$ cat config.mk
export PLATFORM = asap7
export DESIGN_NAME = ecc_scrub_ctrl_flat
export DESIGN_NICKNAME = d
export VERILOG_FILES = /design/src/rtl/ecc_scrub_ctrl_if.sv /design/src/rtl/ecc_scrub_ctrl.sv /design/src/flat_wrapper.sv
export SDC_FILE = /design/constraint.sdc
export NUM_CORES = 1
export LEC_CHECK = 0
export BUFFER_PORTS_ARGS = -buffer_cell BUFx2_ASAP7_75t_R
export CAP_MARGIN = 20
export CORE_UTILIZATION = 50
export CORNER = WC
export CTS_CLUSTER_DIAMETER = 40
export DETAILED_ROUTE_END_ITERATION = 12
export HOLD_SLACK_MARGIN = 5.0
export PLACE_DENSITY = 0.75
export SLEW_MARGIN = 0
export SYNTH_ARGS = -nofsm -noshare
export SYNTH_HDL_FRONTEND = slang
export SYNTH_SLANG_ARGS = --single-unit
$ cat constraint.sdc
# times in ps, capacitances in fF
create_clock -name clk -period 670 [get_ports clk]
set_input_delay 100.5 -clock clk [delete_from_list [all_inputs] [get_ports clk]]
set_output_delay 100.5 -clock clk [all_outputs]
set_load 5 [all_outputs]
$ cat src/rtl/ecc_scrub_ctrl_if.sv
// Memory port and Hamming decoder bundle used by the ECC scrubber.
interface ecc_scrub_ctrl_if #(
    parameter int unsigned ADDR_W = 8
);
    logic [ADDR_W-1:0] mem_addr;
    logic              mem_rd;
    logic [11:0]       mem_rdata;
    logic              mem_wr;
    logic [11:0]       mem_wdata;
    logic [11:0]       dec_code;
    logic [3:0]        dec_syndrome;

    // Scrubber side: drives the memory strobes and the decoder input
    modport master (
        output mem_addr,
        output mem_rd,
        output mem_wr,
        output mem_wdata,
        output dec_code,
        input  mem_rdata,
        input  dec_syndrome
    );

    // Memory/decoder side
    modport slave (
        input  mem_addr,
        input  mem_rd,
        input  mem_wr,
        input  mem_wdata,
        input  dec_code,
        output mem_rdata,
        output dec_syndrome
    );
endinterface

$ cat src/rtl/ecc_scrub_ctrl.sv
// Background scrubber for Hamming(12,8) protected memory: walks every address,
// writes back single-bit-corrected words and counts corrected/uncorrectable words.
module ecc_scrub_ctrl #(
    parameter int unsigned ADDR_W = 8,
    parameter int unsigned DEPTH  = 256,
    parameter int unsigned CNT_W  = 8
) (
    input  logic              clk,
    input  logic              rst,
    input  logic              start,
    input  logic              hold,
    ecc_scrub_ctrl_if.master  bus,
    output logic              busy,
    output logic              done,
    output logic              err_valid,
    output logic              err_uncorr,
    output logic [ADDR_W-1:0] err_addr,
    output logic [CNT_W-1:0]  corr_count,
    output logic [CNT_W-1:0]  uncorr_count
);
    localparam int unsigned CODE_W = 12;
    localparam int unsigned SYND_W = 4;

    localparam logic [ADDR_W-1:0] LAST_ADDR    = ADDR_W'(DEPTH - 1);
    localparam logic [CNT_W-1:0]  CNT_MAX      = {CNT_W{1'b1}};
    localparam logic [SYND_W-1:0] LAST_CORR    = SYND_W'(CODE_W);

    typedef enum logic [2:0] {
        S_IDLE,
        S_READ,
        S_WAIT,
        S_CHECK,
        S_WRITE,
        S_NEXT
    } state_t;

    state_t state_q;
    state_t state_d;

    logic [ADDR_W-1:0] addr_q;
    logic [CODE_W-1:0] code_q;
    logic [CODE_W-1:0] wdata_q;

    // Control decoded from the current state
    logic rd_c;
    logic wr_c;
    logic launch_c;
    logic capture_c;
    logic check_c;
    logic step_c;
    logic last_c;

    // Syndrome classification
    logic [SYND_W-1:0] synd_c;
    logic              synd_nz_c;
    logic              corr_c;
    logic              uncorr_c;
    logic [CODE_W-1:0] flip_c;

    // Syndrome 1..12 names the flipped bit position; 13..15 cannot be a single error
    always_comb begin
        synd_c    = bus.dec_syndrome;
        synd_nz_c = (synd_c != '0);
        corr_c    = synd_nz_c && (synd_c <= LAST_CORR);
        uncorr_c  = synd_c > LAST_CORR;
        flip_c    = CODE_W'(1) << (synd_c - SYND_W'(1));
    end

    assign last_c = (addr_q == LAST_ADDR);

    // State register
    always_ff @(posedge clk or posedge rst) begin
        if (rst) begin
            state_q <= S_IDLE;
        end else begin
            state_q <= state_d;
        end
    end

    // Next-state logic
    always_comb begin
        state_d = state_q;
        unique case (state_q)
            S_IDLE:  if (start) state_d = S_READ;
            S_READ:  if (!hold) state_d = S_WAIT;
            S_WAIT:  state_d = S_CHECK;
            S_CHECK: state_d = corr_c ? S_WRITE : S_NEXT;
            S_WRITE: if (!hold) state_d = S_NEXT;
            S_NEXT:  state_d = last_c ? S_IDLE : S_READ;
            default: state_d = S_IDLE;
        endcase
    end

    // Output and datapath control decode
    always_comb begin
        rd_c      = 1'b0;
        wr_c      = 1'b0;
        launch_c  = 1'b0;
        capture_c = 1'b0;
        check_c   = 1'b0;
        step_c    = 1'b0;
        unique case (state_q)
            S_IDLE:  launch_c  = start;
            S_READ:  rd_c      = !hold;
            S_WAIT:  capture_c = 1'b1;
            S_CHECK: check_c   = 1'b1;
            S_WRITE: wr_c      = !hold;
            S_NEXT:  step_c    = !last_c;
            default: ;
        endcase
    end

    // Word address walks 0..DEPTH-1 and is held after the pass
    always_ff @(posedge clk or posedge rst) begin
        if (rst) begin
            addr_q <= '0;
        end else if (launch_c) begin
            addr_q <= '0;
        end else if (step_c) begin
            addr_q <= addr_q + ADDR_W'(1);
        end
    end

    // Read data capture and corrected write-back word
    always_ff @(posedge clk or posedge rst) begin
        if (rst) begin
            code_q  <= '0;
            wdata_q <= '0;
        end else begin
            if (capture_c) begin
                code_q <= bus.mem_rdata;
            end
            if (check_c && corr_c) begin
                wdata_q <= code_q ^ flip_c;
            end
        end
    end

    // Saturating error counters, cleared only by an accepted start
    always_ff @(posedge clk or posedge rst) begin
        if (rst) begin
            corr_count   <= '0;
            uncorr_count <= '0;
        end else if (launch_c) begin
            corr_count   <= '0;
            uncorr_count <= '0;
        end else if (check_c) begin
            if (corr_c && (corr_count != CNT_MAX)) begin
                corr_count <= corr_count + CNT_W'(1);
            end
            if (uncorr_c && (uncorr_count != CNT_MAX)) begin
                uncorr_count <= uncorr_count + CNT_W'(1);
            end
        end
    end

    // Error report for the word just checked, one cycle after CHECK
    always_ff @(posedge clk or posedge rst) begin
        if (rst) begin
            err_valid  <= 1'b0;
            err_uncorr <= 1'b0;
            err_addr   <= '0;
        end else begin
            err_valid  <= check_c && synd_nz_c;
            err_uncorr <= check_c && uncorr_c;
            if (check_c && synd_nz_c) begin
                err_addr <= addr_q;
            end
        end
    end

    // Status flags: busy follows the upcoming state, done pulses after the last NEXT
    always_ff @(posedge clk or posedge rst) begin
        if (rst) begin
            busy <= 1'b0;
            done <= 1'b0;
        end else begin
            busy <= (state_d != S_IDLE);
            done <= (state_q == S_NEXT) && last_c;
        end
    end

    assign bus.mem_addr  = addr_q;
    assign bus.mem_rd    = rd_c;
    assign bus.mem_wr    = wr_c;
    assign bus.mem_wdata = wdata_q;
    assign bus.dec_code  = code_q;

    // The memory port never sees a read and a write together
    a_rd_wr_excl: assert property (@(posedge clk) disable iff (rst) !(rd_c && wr_c));

    // Strobes only come from READ and WRITE
    a_rd_state: assert property (@(posedge clk) disable iff (rst) rd_c |-> (state_q == S_READ));
    a_wr_state: assert property (@(posedge clk) disable iff (rst) wr_c |-> (state_q == S_WRITE));
endmodule
$ cat src/flat_wrapper.sv
// flat-port wrapper written by rule: the top's interface ports become plain ports
module ecc_scrub_ctrl_flat 
#(
    parameter int unsigned ADDR_W = 8,
    parameter int unsigned DEPTH  = 256,
    parameter int unsigned CNT_W  = 8
)
  (clk, rst, start, hold, busy, done, err_valid, err_uncorr, err_addr, corr_count, uncorr_count, bus_mem_addr, bus_mem_rd, bus_mem_wr, bus_mem_wdata, bus_dec_code, bus_mem_rdata, bus_dec_syndrome);
  ecc_scrub_ctrl_if #(.ADDR_W(ADDR_W)) bus_i ();
  input  logic clk;
  input  logic rst;
  input  logic start;
  input  logic hold;
  output logic busy;
  output logic done;
  output logic err_valid;
  output logic err_uncorr;
  output logic [ADDR_W-1:0] err_addr;
  output logic [CNT_W-1:0] corr_count;
  output logic [CNT_W-1:0] uncorr_count;
  output wire logic [$bits(bus_i.mem_addr)-1:0] bus_mem_addr;
  output wire logic [$bits(bus_i.mem_rd)-1:0] bus_mem_rd;
  output wire logic [$bits(bus_i.mem_wr)-1:0] bus_mem_wr;
  output wire logic [$bits(bus_i.mem_wdata)-1:0] bus_mem_wdata;
  output wire logic [$bits(bus_i.dec_code)-1:0] bus_dec_code;
  input wire logic [$bits(bus_i.mem_rdata)-1:0] bus_mem_rdata;
  input wire logic [$bits(bus_i.dec_syndrome)-1:0] bus_dec_syndrome;
  assign bus_mem_addr = bus_i.mem_addr;
  assign bus_mem_rd = bus_i.mem_rd;
  assign bus_mem_wr = bus_i.mem_wr;
  assign bus_mem_wdata = bus_i.mem_wdata;
  assign bus_dec_code = bus_i.dec_code;
  assign bus_i.mem_rdata = bus_mem_rdata;
  assign bus_i.dec_syndrome = bus_dec_syndrome;
  ecc_scrub_ctrl #(.ADDR_W(ADDR_W), .DEPTH(DEPTH), .CNT_W(CNT_W)) u_core (.clk(clk), .rst(rst), .start(start), .hold(hold), .bus(bus_i), .busy(busy), .done(done), .err_valid(err_valid), .err_uncorr(err_uncorr), .err_addr(err_addr), .corr_count(corr_count), .uncorr_count(uncorr_count));
endmodule
$ cat asap7_excerpts/config.mk
# Some lines of asap7/config.mk
# A value set with ?= is a default, which the design's own settings replace.
export DONT_USE_CELLS          = *x1p*_ASAP7* *xp*_ASAP7*
export DONT_USE_CELLS          += SDF* ICG*
export IO_PLACER_H             ?= M4
export IO_PLACER_V             ?= M5
export MIN_ROUTING_LAYER       ?= M2
export MIN_CLK_ROUTING_LAYER   ?= M4
export MAX_ROUTING_LAYER       ?= M7
$ cat asap7_excerpts/tech.lef
# Some lines of asap7/lef/asap7_tech_1x_201209.lef
LAYER M1
  TYPE ROUTING ;
  DIRECTION VERTICAL ;
  PITCH 0.036 ;
  WIDTH 0.018 ;
END M1
LAYER M2
  TYPE ROUTING ;
  DIRECTION HORIZONTAL ;
  WIDTH 0.018 ;
  PITCH 0.045 0.036 ;
END M2
LAYER M3
  TYPE ROUTING ;
  DIRECTION VERTICAL ;
  PITCH 0.036 ;
  WIDTH 0.018 ;
END M3
LAYER M4
  TYPE ROUTING ;
  DIRECTION HORIZONTAL ;
  PITCH 0.048 ;
  WIDTH 0.024 ;
END M4
LAYER M5
  TYPE ROUTING ;
  DIRECTION VERTICAL ;
  PITCH 0.048 ;
  WIDTH 0.024 ;
END M5
LAYER M6
  TYPE ROUTING ;
  DIRECTION HORIZONTAL ;
  PITCH 0.064 ;
  WIDTH 0.032 ;
END M6
LAYER M7
  TYPE ROUTING ;
  DIRECTION VERTICAL ;
  PITCH 0.064 ;
  WIDTH 0.032 ;
  TYPE ROUTING ;
  DIRECTION VERTICAL ;
END M7
# Some lines of asap7/lef/asap7sc7p5t_28_R_1x_220121a.lef
SITE asap7sc7p5t
  CLASS CORE ;
  SIZE 0.054 BY 0.270 ;
END asap7sc7p5t
$ cat asap7_excerpts/setRC.tcl
# Some lines of asap7/setRC.tcl
# Resistance in kohm and capacitance in fF, per um of wire. Final timing uses extracted values instead.
set_layer_rc -layer M2 -resistance 4.62311E-02 -capacitance 1.84542E-01
set_layer_rc -layer M3 -resistance 3.63251E-02 -capacitance 1.53955E-01
set_layer_rc -layer M4 -resistance 2.03083E-02 -capacitance 1.89434E-01
set_layer_rc -layer M5 -resistance 1.93005E-02 -capacitance 1.71593E-01
set_layer_rc -layer M6 -resistance 1.18619E-02 -capacitance 1.76146E-01
set_layer_rc -layer M7 -resistance 1.25311E-02 -capacitance 1.47030E-01
set_wire_rc -signal -resistance 3.23151E-02 -capacitance 1.73323E-01
set_wire_rc -clock -resistance 5.13971E-02 -capacitance 1.44549E-01
$ cat asap7_excerpts/cells.lib
/* Parts of the Liberty data used for synthesis and timing (excerpt, values as in the source).
   Cells: for some kinds of gate, the type with the most instances after synthesis of the first run.
   It also covers part of the worst setup path after layout of the first run. Delay tables are given
   for some arcs of that path, cut to the rows and columns near its slews and loads. All files have
   the units and conditions of the first. Everything else is left out. */
/* asap7/lib/NLDM/asap7sc7p5t_INVBUF_RVT_SS_nldm_220122.lib.gz */
library (asap7sc7p5t_INVBUF_RVT_SS_nldm_211120) {
  delay_model : table_lookup;
  capacitive_load_unit (1,ff);
  leakage_power_unit : "1pW";
  time_unit : "1ps";
  voltage_unit : "1V";
  nom_temperature : 100;
  nom_voltage : 0.63;
  operating_conditions (PVT_0P63V_100C) {
    process : 1;
    temperature : 100;
    voltage : 0.63;
  }
  lu_table_template (delay_template_7x7_x1) {
    variable_1 : input_net_transition;
    variable_2 : total_output_net_capacitance;
  }
  cell (BUFx2_ASAP7_75t_R) {
    area : 0.0729;
    pin (Y) {
      direction : output;
      function : "A";
      timing () {
        related_pin : "A";
        timing_sense : positive_unate;
        timing_type : combinational;
        cell_rise (delay_template_7x7_x1) {
          index_1 ("20, 40");
          index_2 ("2.88, 5.76");
          values ( \
            "35.1704, 44.8399", \
            "41.9959, 51.6744" \
          );
        }
      }
    }
    pin (A) {
      direction : input;
      capacitance : 0.5065;
      rise_capacitance : 0.5065;
      fall_capacitance : 0.506375;
    }
  }
  cell (INVx1_ASAP7_75t_R) {
    area : 0.04374;
    leakage_power () {
      value : 707.158;
    }
    pin (Y) {
      direction : output;
      function : "!A";
      timing () {
        related_pin : "A";
        timing_sense : negative_unate;
        timing_type : combinational;
        cell_rise (delay_template_7x7_x1) {
          index_1 ("40, 80");
          index_2 ("1.44, 2.88, 5.76");
          values ( \
            "26.8262, 36.9058, 55.3468", \
            "36.0015, 49.924, 70.5385" \
          );
        }
      }
    }
    pin (A) {
      direction : input;
      capacitance : 0.578766;
      rise_capacitance : 0.578766;
      fall_capacitance : 0.578112;
    }
  }
}
/* asap7/lib/NLDM/asap7sc7p5t_OA_RVT_SS_nldm_211120.lib.gz */
library (asap7sc7p5t_OA_RVT_SS_nldm_211120) {
  cell (OA21x2_ASAP7_75t_R) {
    area : 0.10206;
    leakage_power () {
      value : 2495.68;
    }
    pin (Y) {
      direction : output;
      function : "(A1 * B) + (A2 * B)";
    }
    pin (A1) {
      direction : input;
      capacitance : 0.513005;
      rise_capacitance : 0.508331;
      fall_capacitance : 0.513005;
    }
    pin (A2) {
      direction : input;
      capacitance : 0.542924;
      rise_capacitance : 0.542924;
      fall_capacitance : 0.542145;
    }
    pin (B) {
      direction : input;
      capacitance : 0.531608;
      rise_capacitance : 0.531608;
      fall_capacitance : 0.525547;
    }
  }
}
/* asap7/lib/NLDM/asap7sc7p5t_SEQ_RVT_SS_nldm_220123.lib */
library (asap7sc7p5t_SEQ_RVT_SS_nldm_220123) {
  lu_table_template (delay_template_7x7) {
    variable_1 : input_net_transition;
    variable_2 : total_output_net_capacitance;
  }
  cell (DFFASRHQNx1_ASAP7_75t_R) {
    area : 0.37908;
    leakage_power () {
      value : 4004.39;
    }
    pin (QN) {
      direction : output;
      function : "IQN";
      timing () {
        related_pin : "CLK";
        timing_sense : non_unate;
        timing_type : rising_edge;
        cell_fall (delay_template_7x7) {
          index_1 ("40, 80");
          index_2 ("2.88, 5.76");
          values ( \
            "116.347, 136.878", \
            "127.4, 147.952" \
          );
        }
      }
    }
    pin (CLK) {
      direction : input;
      capacitance : 0.433982;
      rise_capacitance : 0.433982;
      fall_capacitance : 0.433396;
    }
    pin (D) {
      direction : input;
      capacitance : 0.527811;
      rise_capacitance : 0.527811;
      fall_capacitance : 0.521693;
    }
    pin (RESETN) {
      direction : input;
      capacitance : 0.704025;
      rise_capacitance : 0.704025;
      fall_capacitance : 0.701066;
    }
    pin (SETN) {
      direction : input;
      capacitance : 1.02641;
      rise_capacitance : 1.02641;
      fall_capacitance : 1.0259;
    }
    ff (IQN,IQNN) {
      clear : "!SETN";
      clocked_on : "CLK";
      next_state : "!D";
      preset : "!RESETN";
    }
  }
}
/* asap7/lib/NLDM/asap7sc7p5t_SIMPLE_RVT_SS_nldm_211120.lib.gz */
library (asap7sc7p5t_SIMPLE_RVT_SS_nldm_211120) {
  lu_table_template (delay_template_7x7_x1) {
    variable_1 : input_net_transition;
    variable_2 : total_output_net_capacitance;
  }
  cell (AND3x1_ASAP7_75t_R) {
    area : 0.08748;
    leakage_power () {
      value : 1507.8;
    }
    pin (Y) {
      direction : output;
      function : "(A * B * C)";
    }
    pin (A) {
      direction : input;
      capacitance : 0.548668;
      rise_capacitance : 0.547046;
      fall_capacitance : 0.548668;
    }
    pin (B) {
      direction : input;
      capacitance : 0.511133;
      rise_capacitance : 0.511133;
      fall_capacitance : 0.501984;
    }
    pin (C) {
      direction : input;
      capacitance : 0.510343;
      rise_capacitance : 0.510343;
      fall_capacitance : 0.499426;
    }
  }
  cell (AND4x1_ASAP7_75t_R) {
    area : 0.10206;
    pin (Y) {
      direction : output;
      function : "(A * B * C * D)";
      timing () {
        related_pin : "B";
        timing_sense : positive_unate;
        timing_type : combinational;
        cell_rise (delay_template_7x7_x1) {
          index_1 ("80, 160");
          index_2 ("0.72, 1.44");
          values ( \
            "57.5649, 64.2542", \
            "70.1957, 77.0123" \
          );
        }
      }
    }
    pin (A) {
      direction : input;
      capacitance : 0.553061;
      rise_capacitance : 0.552403;
      fall_capacitance : 0.553061;
    }
    pin (B) {
      direction : input;
      capacitance : 0.510941;
      rise_capacitance : 0.510941;
      fall_capacitance : 0.502132;
    }
    pin (C) {
      direction : input;
      capacitance : 0.507309;
      rise_capacitance : 0.507309;
      fall_capacitance : 0.496968;
    }
    pin (D) {
      direction : input;
      capacitance : 0.526481;
      rise_capacitance : 0.526481;
      fall_capacitance : 0.514802;
    }
  }
}
Use of the excerpt's cells after synthesis of the first run
Cells by type
  INVx1: count 69, total area 3.018 um2
  DFFASRHQNx1: count 63, total area 23.882 um2
  OA21x2: count 35, total area 3.572 um2
  AND3x1: count 23, total area 2.012 um2
  AND4x1: count 12, total area 1.225 um2
  BUFx2: count 9, total area 0.656 um2
  types not in the excerpt (33): count 168, total area 18.779 um2
  all cells: count 379, total area 53.144 um2

Worst setup path after layout of the first run, arc by arc
With extracted wires. A load is pins plus wire; the timer also models wire resistance, so a delay can differ from the table's value at that load.
Start of the path
  path kind: reg2out
  launch clock arrival: 95.2 ps
Arc by arc
  DFFASRHQNx1: pins CLK -> QN, edge in and out rise -> fall, wire delay to the input 0.0 ps, input slew 51.6 ps, output load 4.52 fF, arc delay 130.9 ps
  INVx1: pins A -> Y, edge in and out fall -> rise, wire delay to the input 0.8 ps, input slew 79.4 ps, output load 4.38 fF, arc delay 60.3 ps
  AND4x1: pins B -> Y, edge in and out rise -> rise, wire delay to the input 0.2 ps, input slew 80.6 ps, output load 1.41 fF, arc delay 64.0 ps
  BUFx2: pins A -> Y, edge in and out rise -> rise, wire delay to the input 0.2 ps, input slew 34.6 ps, output load 5.28 fF, arc delay 48.0 ps
At the end point
  arrival time: 400.0 ps
  required time: 569.5 ps
  slack: 169.5 ps

==> results of run 1 <==
==> worst paths after layout <==
| path | from | to | slack [ps] |
|---|---|---|---|
| min | bus_mem_rdata[6] | u_core.bus.dec_code[6] | 51 |
| max in group asynchronous | rst | u_core.corr_count[7] | 454 |
| min reg2reg | u_core.err_addr[1] | u_core.err_addr[1] | 104 |
| min in group asynchronous | rst | u_core.err_valid | 53 |
| max | u_core.state_q[0] | bus_mem_rd | 170 |
| max reg2reg | u_core.state_q[2] | u_core.state_q[1] | 208 |
==> through the flow <==
step | total power, mW | hold slack, ps | area [µm²] | setup WS, ps
global route | 0.421 | 41.1 | 63.1 | 146
global placement | 0.346 | 106 | 61.5 | 212
CTS | 0.407 | 48.2 | 63.1 | 167
floorplan | 0.314 | 102 | 55.9 | 276
detailed placement | 0.348 | 106 | 61.5 | 209
finish | 0.405 | 50.9 | 63.1 | 170
==> state kept, by name, indices dropped and copies added (netlist names) <==
signal / count
u_core.corr_count: 8
u_core.bus.mem_addr: 8
u_core.err_valid: 1
u_core.done: 1
u_core.bus.dec_code: 12
u_core.err_addr: 8
u_core.err_uncorr: 1
u_core.uncorr_count: 8
u_core.busy: 1
u_core.state_q: 3
u_core.bus.mem_wdata: 12
==> power by group <==
group	total (mW)	switching (mW)	internal, mW	leakage [nW]
registers	0.136	0.0196	0.116	142
logic	0.208	0.118	0.0902	469
clock network	0.0605	0.0324	0.0281	26.4
total	0.405	0.170	0.235	638
==> worst register-to-register path, stage delays in order (launching register included) <==
cell and delay, ps:
DFFASRHQNx1_ASAP7_75t_R 142, INVx2_ASAP7_75t_R 46, OR3x1_ASAP7_75t_R 93, INVx1_ASAP7_75t_R 95, OR2x2_ASAP7_75t_R 60
==> Yosys cell counts (all sizes together) <==
cell type,n
OR5,5
OA21,35
OR2,20
TIEHI,1
INV,73
AND3,24
OA211,2
NOR3,1
DFFASRHQN,63
NOR2,21
OR3,6
AND2,5
AO221,7
OAI21,4
XNOR2,12
AND5,3
BUF,22
AND4,17
AOI21,1
AO31,2
NAND3,4
OR4,12
NAND2,12
AOI211,1
AO21,26
==> final cells by class <==
type	instances	area [µm²]	area share [%]
Sequential cell	63	23.9	37.8
Tap cell	74	2.16	3.42
Tie cell	63	2.76	4.36
Clock inverter	3	0.262	0.416
Multi-Input combinational cell	220	23.2	36.8
Clock buffer	13	1.34	2.12
Inverter	73	3.41	5.40
Timing Repair Buffer	83	6.09	9.65
==> logic make-up after synthesis <==
| family | after synthesis | synth area share, % |
|---|---|---|
| AND/OR/NAND/NOR | 130 | 24.2 |
| buffers and inverters | 95 | 11.3 |
| flip-flops | 63 | 44.9 |
| XOR/XNOR | 12 | 3.62 |
| other | 1 | 0.0823 |
| AO/OA/AOI/OAI | 78 | 15.9 |
==> layer usage <==
| metal | GRT usage [%] | vias to the layer above | routed length [µm] | share of wire (%) |
|---|---|---|---|---|
| M7 | 0 | - | 0 | 0 |
| M6 | 0 | 0 | 0 | 0 |
| M5 | 2.56 | 0 | 36 | 3.7 |
| M4 | 3.91 | 46 | 118 | 12 |
| M3 | 16.0 | 231 | 472 | 48 |
| M2 | 17.7 | 2005 | 350 | 36 |
| M1 | - | 1463 | - | - |
==> reports/results.md, run 1 <==
| Item | This run |
| --- | --- |
| Outcome | finished clean |
| Final HPWL DP | 741 µm |
| Final cell utilization of the core | 61.6% |
| Library cell occupying the most area in the post-synthesis netlist | DFFASRHQNx1_ASAP7_75t_R |
| Total Negative Setup Slacks | 0 ps |
| Maximum net fanout on the critical path | 7 |
| Post-route fraction of the period consumed by the critical path | 74.7% |
| Worst-path cell chain | INVx1 -> AND4x1 -> BUFx2 |
| Root buffer cell | BUFx2_ASAP7_75t_R |
| Number of library cell types mapped by synthesis | 39 |
| Die H | 12.3 µm |
| Slew of the pin with the lowest slew margin | 223 ps |
| Cell count after placement | 576 |
| Routed wire length per instance | 1.65 µm |
| CTS-repair resized insts | 0 |
| Required time at the worst-slack endpoint | 570 ps |
| Placer's final routability congestion estimate | 0.535 |
| Number of cells traversed by the worst register-to-register path | 4 |
| Boundary Pins | 82 |
| Final global-route overflow total | 0 |
| Area of the die | 152 µm² |
| Layout filler cell count | 567 |
| Worst slew margin relative to its limit | 30.2% |
| PD cells | 6410 nW/µm² |
| Final net count | 533 |
| Max Slew Vio Count | 0 |
| Largest net degree at the start of global routing | 51 |
| Vias per inst | 6.33 |
| Share of final-layout standard cells stronger than drive strength 1 | 38.2% |
| YS warnings | 1 |
| First-pass DRT Iterations | 3 |
| DR vias | 3745 |
| Hold buffers post-CTS | 0 |
| DR iter-0 viols | 112 |
| Most common library cell in the layout ignoring fill and taps | BUFx2_ASAP7_75t_R |
| Number of stages on the worst hold path | 3 |
| Via count of the first global-routing pass | 3573 |
| Clock Skews | 9.04 ps |
| Clk sinks | 63 |
| Launching element type of the critical path | flip-flop |
| Min-delay worst type | input port to flip-flop |
| Number of nets still failing antenna checks after routing | 0 |
| Chip width | 12.3 µm |
| Setup repair after global routing missed its margin | false |
| Leading cell types in the layout, fill and taps excluded | 92 x BUFx2_ASAP7_75t_R, 68 x INVx1_ASAP7_75t_R, 63 x DFFASRHQNx1_ASAP7_75t_R, 63 x TIEHIx1_ASAP7_75t_R, 35 x OA21x2_ASAP7_75t_R |
| Largest stage delay on the critical path | 131 ps |
| Final Hold Violating Endpoints | 0 |
| Standard-cell row count | 37 |
| Clock transition at the registers of the reported paths | 53 ps |
| Cell family contributing the most delay on the critical path | flip-flops |
| First-pass GRT wire length | 1.61 mm |
| Highest Clock Rate | 2000 MHz |
| Area growth from synthesis to final layout | 18.8% |
| Stages on the worst setup path | 3 |
| Bufs on Longest Clock Path | 2 |
| Buffers and inverters on the worst path | 2 |
| H-Tree Depth | 3 |
| Core outline area | 102 µm² |
| Maximum resistive drop on vdd | 2.70 mV |
| Instance count of the mapped netlist | 379 |
| Worst setup path category | flip-flop to output port |
| Signal arrival time at the worst endpoint | 400 ps |
| Max capacitance violation total | 0 |
| Fraction of the yosys area taken by sequential cells | 44.9% |
| Mapped Avg Cell Area | 0.140 µm² |
| TritonCTS clock tree | done |
| Final non-filler cell total | 592 |
| Cell with the largest stage delay on the worst path | DFFASRHQNx1_ASAP7_75t_R |
| Starting density of the core | 51.8% |
| Count of state elements after synthesis | 63 |
| Worst-skew pair later-pin latency | 96 ps |
| Area share of the leading cell type in the synthesized netlist | 44.9% |
| Post-Synthesis Cell Area | 53.1 µm² |
| Leakage power summed over all cells | 638 nW |
| Number of buffers created by CTS | 9 |
| Buffers inserted during post-CTS setup optimization | 0 |
| CP endpoint kind | output port |
| Total Routing Usage GR | 8.15% |
| Finish-stage setup viols | 0 |
| Drt drc | 0 |
| Total inserted antenna cells | 0 |
| Detailed-route wire length | 978 µm |
| Largest cells by area after synthesis | DFFASRHQNx1_ASAP7_75t_R 45%, OA21x2_ASAP7_75t_R 6.7%, INVx1_ASAP7_75t_R 5.7% |
| Post-route minimum period | 500 ps |
| Port bufs | 81 |
No activity file was read; power rests on OpenSTA's default activity.
==> run 2: changes to the inputs <==
PLACE_DENSITY = 0.77   (was 0.75)
clock period = 420 ps   (was 670 ps; I/O delays follow)
==> run 2 against run 1 <==
Cell count grew 5.9%. Worst setup slack lost 150 ps. Clock-buffer cell count is the same. Register-to-register slack lost 190 ps. Non-clock buffer count grew 36. Critical path depth is the same. Combinational power grew 73%. Design area grew 4.1%. Sequential share of layout area shrank 1.5 points. Critical path type unchanged. Critical endpoint is now bus_mem_wr. Largest cell class unchanged.
==> reports/results.md, run 2 (same netlist as run 1, synthesis figures left out) <==
| Item | This run | Change |
| --- | --- | --- |
| M2 Wirelength | 367 µm | +4.9% |
| Area of placed instances | 63.0 µm² | +2.4% |
| Required time at the worst-slack endpoint | 357 ps | -213 ps |
| Signal arrival time at the worst endpoint | 338 ps | -62 ps |
| Clock transition at the registers of the reported paths | 50 ps | -3 ps |
| Placer's final routability congestion estimate | 0.536 | +0.21% |
| Root buffer cell | BUFx2_ASAP7_75t_R |  |
| Max capacitance violation total | 0 | unchanged |
| Area used by multi-input combinational logic | 23.2 µm² | unchanged |
| Area of the die | 152 µm² | unchanged |
| Top routing layer in use | M5 |  |
| CP endpoint kind | output port |  |
| Port bufs | 81 | unchanged |
| Post-route fraction of the period consumed by the critical path | 95.6% |  |
| R2R Path End | u_core.uncorr_count[2] |  |
| Total chip power | 0.656 mW | +62% |
| Slew of the pin with the lowest slew margin | 165 ps | -58.4 ps |
| Max Slew Vio Count | 0 | unchanged |
| DR iter-0 viols | 112 | unchanged |
| Clk sinks | 63 | unchanged |
| Area growth from synthesis to final layout | 23.6% |  |
| Maximum net fanout on the critical path | 6 | -1 |
| DR vias | 3968 | +6.0% |
| Starting density of the core | 51.8% | unchanged |
| Outcome | finished clean |  |
| Number of buffers created by CTS | 9 | unchanged |
| Startpoint of the worst-slack reg-to-reg timing path | u_core.state_q[0] |  |
| Via count of the first global-routing pass | 3734 | +4.5% |
| Length of routed M3 wiring | 488 µm | +3.4% |
| Number of stages on the worst hold path | 3 | unchanged |
| Routed wire length per instance | 1.63 µm | -1.6% |
| Register area | 23.9 µm² | unchanged |
| PD cells | 9980 nW/µm² | +56% |
| Launching element type of the critical path | flip-flop |  |
| Chip width | 12.3 µm | unchanged |
| Worst-skew pair later-pin latency | 96 ps | about the same |
| Area of all placed cells without fillers | 65.7 µm² | +4.1% |
| Die H | 12.3 µm | unchanged |
| Largest net degree at the start of global routing | 38 | -25% |
| Layout filler cell count | 563 | -0.71% |
| Min-delay worst type | input port to flip-flop |  |
| Total Negative Setup Slacks | 0 ps | unchanged |
| Hold Crit Start | bus_mem_rdata[8] |  |
| First-pass DRT Iterations | 3 | unchanged |
| Finish-stage setup viols | 0 | unchanged |
| Core outline area | 102 µm² | unchanged |
| Highest Clock Rate | 2490 MHz |  |
| Maximum resistive drop on vdd | 4.21 mV | +56% |
| Standard-cell row count | 37 | unchanged |
| TritonCTS clock tree | done |  |
| Drt drc | 0 | unchanged |
| Final Hold Violating Endpoints | 0 | unchanged |
| Post-route minimum period | 401 ps |  |
| Final HPWL DP | 795 µm | +7.3% |
| Number of nets still failing antenna checks after routing | 0 | unchanged |
| Endpoint of the worst hold-timing path | u_core.bus.dec_code[8] |  |
| Most common library cell in the layout ignoring fill and taps | BUFx2_ASAP7_75t_R |  |
| Leakage power summed over all cells | 684 nW | +7.2% |
| Number of cells traversed by the worst register-to-register path | 6 | +2 |
| Bufs on Longest Clock Path | 2 | unchanged |
| Boundary Pins | 82 | unchanged |
| Register-to-register path setup slack | 22 ps | -186 ps |
| Clock Skews | 9.50 ps | +0.463 ps |
| Final net count | 569 | +6.8% |
| Sum of M4 wire segment lengths after detailed routing | 121 µm | +2.5% |
| Leading cell types in the layout, fill and taps excluded | 122 x BUFx2_ASAP7_75t_R, 67 x INVx1_ASAP7_75t_R, 63 x DFFASRHQNx1_ASAP7_75t_R, 63 x TIEHIx1_ASAP7_75t_R, 35 x OA21x2_ASAP7_75t_R |  |
| Total Routing Usage GR | 8.46% | +0.31 points |
| Final global-route overflow total | 0 | unchanged |
| Vias per inst | 6.33 | about the same |
| Worst slew margin relative to its limit | 48.5% | +18 points |
| First-pass GRT wire length | 1.67 mm | +3.8% |
| H-Tree Depth | 3 | unchanged |
| Worst setup path category | flip-flop to output port |  |
| Detailed-route wire length | 1.02 mm | +4.2% |
| Share of final-layout standard cells stronger than drive strength 1 | 42.3% | +4.1 points |
| Total inserted antenna cells | 0 | unchanged |
==> run 2: critical path: stages (launching register included) <==
cell	delay (ps)
DFFASRHQNx1_ASAP7_75t_R	112
INVx2_ASAP7_75t_R	33
AND4x1_ASAP7_75t_R	51
BUFx2_ASAP7_75t_R	45
==> run 2: per-layer routing <==
| metal | vias to the layer above | track usage (%) |
|---|---|---|
| M1 | 1534 | - |
| M2 | 2121 | 18.3 |
| M3 | 266 | 16.6 |
| M4 | 47 | 3.78 |
| M5 | 0 | 3.05 |
| M6 | 0 | 0 |
| M7 | - | 0 |
==> run 2: timing repair <==
| item | 4_1_cts | 5_1_grt |
|---|---|---|
| setup buffers | 2 | 5 |
| endpoints found under the setup margin | 1 | 3 |
| hold endpoints to repair | 35 | 9 |
| hold buffers | 1 | 9 |
| resized for setup | 2 | 2 |
==> run 2: how the worst max path moves through the flow <==
stage	start	to	slack, ps	cells past startpoint
after floorplan	u_core.state_q[0]	u_core.corr_count[6]	26	6
after global placement	bus_dec_syndrome[3]	u_core.uncorr_count[2]	30	7
after detailed placement	bus_dec_syndrome[3]	u_core.uncorr_count[2]	24	7
after CTS	u_core.state_q[2]	bus_mem_rd	6	3
after global routing	u_core.state_q[2]	bus_mem_wr	-0.7	3
final	u_core.state_q[2]	bus_mem_wr	19	3
==> run 2: layout make-up <==
cell class	count	share of cell area [%]
Clock inverter	2	0.244
Tap cell	74	3.28
Inverter	73	5.22
Sequential cell	63	36.4
Tie cell	63	4.19
Multi-Input combinational cell	220	35.4
Clock buffer	13	1.84
Timing Repair Buffer	119	13.5
==> run 2: power by group <==
part / switching (mW) / total (mW) / internal (mW)
logic: 0.201 / 0.359 / 0.158
clock network: 0.0484 / 0.0861 / 0.0377
registers: 0.0245 / 0.210 / 0.186
==> run 2: per-stage QoR <==
step / hold slack, ps / worst slack [ps] / util [%] / cells
3_3_place_gp: 106 / 30.1 / 61.5 / 595
5_1_grt: 5.22 / -0.717 / 64.1 / 627
4_1_cts: 11.8 / 6.32 / 63.1 / 613
6_report: 16.1 / 18.5 / 64.1 / 627
2_1_floorplan: 100 / 26.0 / - / 441
3_5_place_dp: 106 / 24.4 / 61.5 / 595
==> run 3: changes to the inputs <==
==> constraint.sdc (replaced) <==
# times in ps, capacitances in fF
create_clock -name clk -period 420 [get_ports clk]
set_input_delay 63 -clock clk [delete_from_list [all_inputs] [get_ports clk]]
set_output_delay 63 -clock clk [all_outputs]
set_load 0.5 [all_outputs]
==> run 3 against run 2 <==
Utilization down 0.30 points. Global-route usage about the same. Worst hold slack better by 0.39 ps. Routed wire length about the same. Design area down 0.47%. Clock-buffer cell count unchanged.
==> reports/results.md, run 3 (same netlist as run 1, synthesis figures left out) <==
| Item | This run | Change |
| --- | --- | --- |
| Chip width | 12.3 µm | unchanged |
| R2R Path End | u_core.uncorr_count[2] |  |
| Sum of M4 wire segment lengths after detailed routing | 126 µm | +4.1% |
| Signal arrival time at the worst endpoint | 472 ps | +133 ps |
| Register-to-register path setup slack | 18 ps | -4 ps |
| Final net count | 565 | -0.70% |
| Final Hold Violating Endpoints | 0 | unchanged |
| Worst setup path category | flip-flop to flip-flop |  |
| Post-route fraction of the period consumed by the critical path | 95.8% | +0.20 points |
| Max Slew Vio Count | 0 | unchanged |
| Clock transition at the registers of the reported paths | 48 ps | -2 ps |
| Length of routed M3 wiring | 492 µm | +0.82% |
| Core outline area | 102 µm² | unchanged |
| Worst hold-check slack | 16.5 ps | +0.390 ps |
| Capturing element of the worst setup path | u_core.uncorr_count[2] |  |
| Startpoint of the worst-slack reg-to-reg timing path | u_core.state_q[0] |  |
| Total Routing Usage GR | 8.46% | about the same |
| Slew of the pin with the lowest slew margin | 165 ps | +0.379 ps |
| Bufs on Longest Clock Path | 2 | unchanged |
| PD cells | 8740 nW/µm² | -12% |
| Final HPWL DP | 795 µm | unchanged |
| CP endpoint kind | flip-flop |  |
| Leakage power summed over all cells | 676 nW | -1.1% |
| Share of final-layout standard cells stronger than drive strength 1 | 41.9% | -0.42 points |
| Launching element type of the critical path | flip-flop |  |
| DR vias | 3974 | +0.15% |
| Max capacitance violation total | 0 | unchanged |
| Maximum net fanout on the critical path | 9 | +3 |
| Starting density of the core | 51.8% | unchanged |
| Total chip power | 0.571 mW | -13% |
| Outcome | finished clean |  |
| Number of nets still failing antenna checks after routing | 0 | unchanged |
| Number of cells traversed by the worst register-to-register path | 6 | unchanged |
| Port bufs | 81 | unchanged |
| Min-delay worst type | input port to flip-flop |  |
| M2 Wirelength | 361 µm | -1.6% |
| Drt drc | 0 | unchanged |
| Via count of the first global-routing pass | 3727 | -0.19% |
| Root buffer cell | BUFx2_ASAP7_75t_R |  |
| Boundary Pins | 82 | unchanged |
| Setup repair after global routing missed its margin | false |  |
| Routed wire length per instance | 1.64 µm | +0.74% |
| Total inserted antenna cells | 0 | unchanged |
| Worst-skew pair later-pin latency | 96 ps | about the same |
| Placer's final routability congestion estimate | 0.536 | unchanged |
| Finish-stage setup viols | 0 | unchanged |
| First-pass GRT wire length | 1.66 mm | -0.12% |
| Worst slew margin relative to its limit | 48.4% | -0.12 points |
| Vias per inst | 6.38 | +0.79% |
| Required time at the worst-slack endpoint | 490 ps | +133 ps |
| Area growth from synthesis to final layout | 23.0% |  |
| Most common library cell in the layout ignoring fill and taps | BUFx2_ASAP7_75t_R |  |
| Total Negative Setup Slacks | 0 ps | unchanged |
| Number of buffers created by CTS | 9 | unchanged |
| Leading cell types in the layout, fill and taps excluded | 119 x BUFx2_ASAP7_75t_R, 67 x INVx1_ASAP7_75t_R, 63 x DFFASRHQNx1_ASAP7_75t_R, 63 x TIEHIx1_ASAP7_75t_R, 35 x OA21x2_ASAP7_75t_R |  |
| H-Tree Depth | 3 | unchanged |
| Post-route minimum period | 402 ps | +0.837 ps |
| Highest Clock Rate | 2490 MHz | -0.21% |
| Largest net degree at the start of global routing | 38 | unchanged |
| Area of the die | 152 µm² | unchanged |
| DR iter-0 viols | 132 | +18% |
| TritonCTS clock tree | done |  |
| Worst setup path startpoint | u_core.state_q[0] |  |
| Maximum resistive drop on vdd | 3.72 mV | -12% |
| Clk sinks | 63 | unchanged |
| Die H | 12.3 µm | unchanged |
| First-pass DRT Iterations | 4 | +1 |
| Final global-route overflow total | 0 | unchanged |
| Clock Skews | 9.72 ps | +0.219 ps |
| Standard-cell row count | 37 | unchanged |
| Detailed-route wire length | 1.02 mm | about the same |
==> run 3: cell count changes in the layout (fill, tap and decap cells not counted), sizes merged <==
cell,change
BUF,-4
==> run 3: layout make-up <==
| class | count | area, µm² |
|---|---|---|
| Fill cell | 565 | 37.1 |
| Sequential cell | 63 | 23.9 |
| Multi-Input combinational cell | 220 | 23.2 |
| Timing Repair Buffer | 115 | 8.57 |
| Inverter | 73 | 3.43 |
| Tie cell | 63 | 2.76 |
| Tap cell | 74 | 2.16 |
| Clock buffer | 13 | 1.21 |
| Clock inverter | 2 | 0.160 |
==> run 3: worst min path at each step <==
stage                             endpoint          startpoint  slack, ps  cells past startpoint
floorplan           u_core.bus.dec_code[0]    bus_mem_rdata[0]        100                      2
global placement        u_core.err_addr[0]  u_core.err_addr[0]        106                      2
detailed placement      u_core.err_addr[6]  u_core.err_addr[6]        106                      2
CTS                 u_core.bus.dec_code[5]    bus_mem_rdata[5]         12                      3
global route        u_core.bus.dec_code[8]    bus_mem_rdata[8]          5                      3
finish              u_core.bus.dec_code[8]    bus_mem_rdata[8]         16                      3
==> run 3: where the power goes <==
part | switching [mW] | total [mW] | internal [mW]
sequential | 0.0248 | 0.211 | 0.186
clock | 0.0482 | 0.0859 | 0.0377
combinational | 0.122 | 0.275 | 0.153
total | 0.195 | 0.571 | 0.376
==> run 3: what timing repair did <==
item | in CTS | in global routing
hold buffers | 1 | 9
resized for setup | 1 | 1
pin swaps | 0 | 0
setup endpoints to repair | 1 | 1
setup buffers | 2 | 1
endpoints found under the hold margin | 35 | 9
==> run 3: per-stage QoR <==
stage,setup WS [ps],cell area [µm²],util (%),cells
after global placement,30.1,63.0,61.5,595
after CTS,12.6,64.6,63.1,613
after floorplan,26.0,55.9,-,441
final,17.7,65.4,63.8,623
after detailed placement,24.4,63.0,61.5,595
after global routing,3.15,65.4,63.8,623
==> run 3: critical path, stage by stage (launching register included) <==
cell	delay (ps)
DFFASRHQNx1_ASAP7_75t_R	114
BUFx2_ASAP7_75t_R	44
OR5x1_ASAP7_75t_R	69
BUFx3_ASAP7_75t_R	48
INVx11_ASAP7_75t_R	17
AND5x2_ASAP7_75t_R	59
AO21x2_ASAP7_75t_R	25
==> run 3: routing by layer <==
metal	vias to the layer above	GRT usage (%)	share of wire [%]
M1	1526	-	-
M6	0	0	0
M4	44	3.78	12
M2	2122	18.3	35
M5	0	3.05	3.9
M3	282	16.6	48
M7	-	0	0
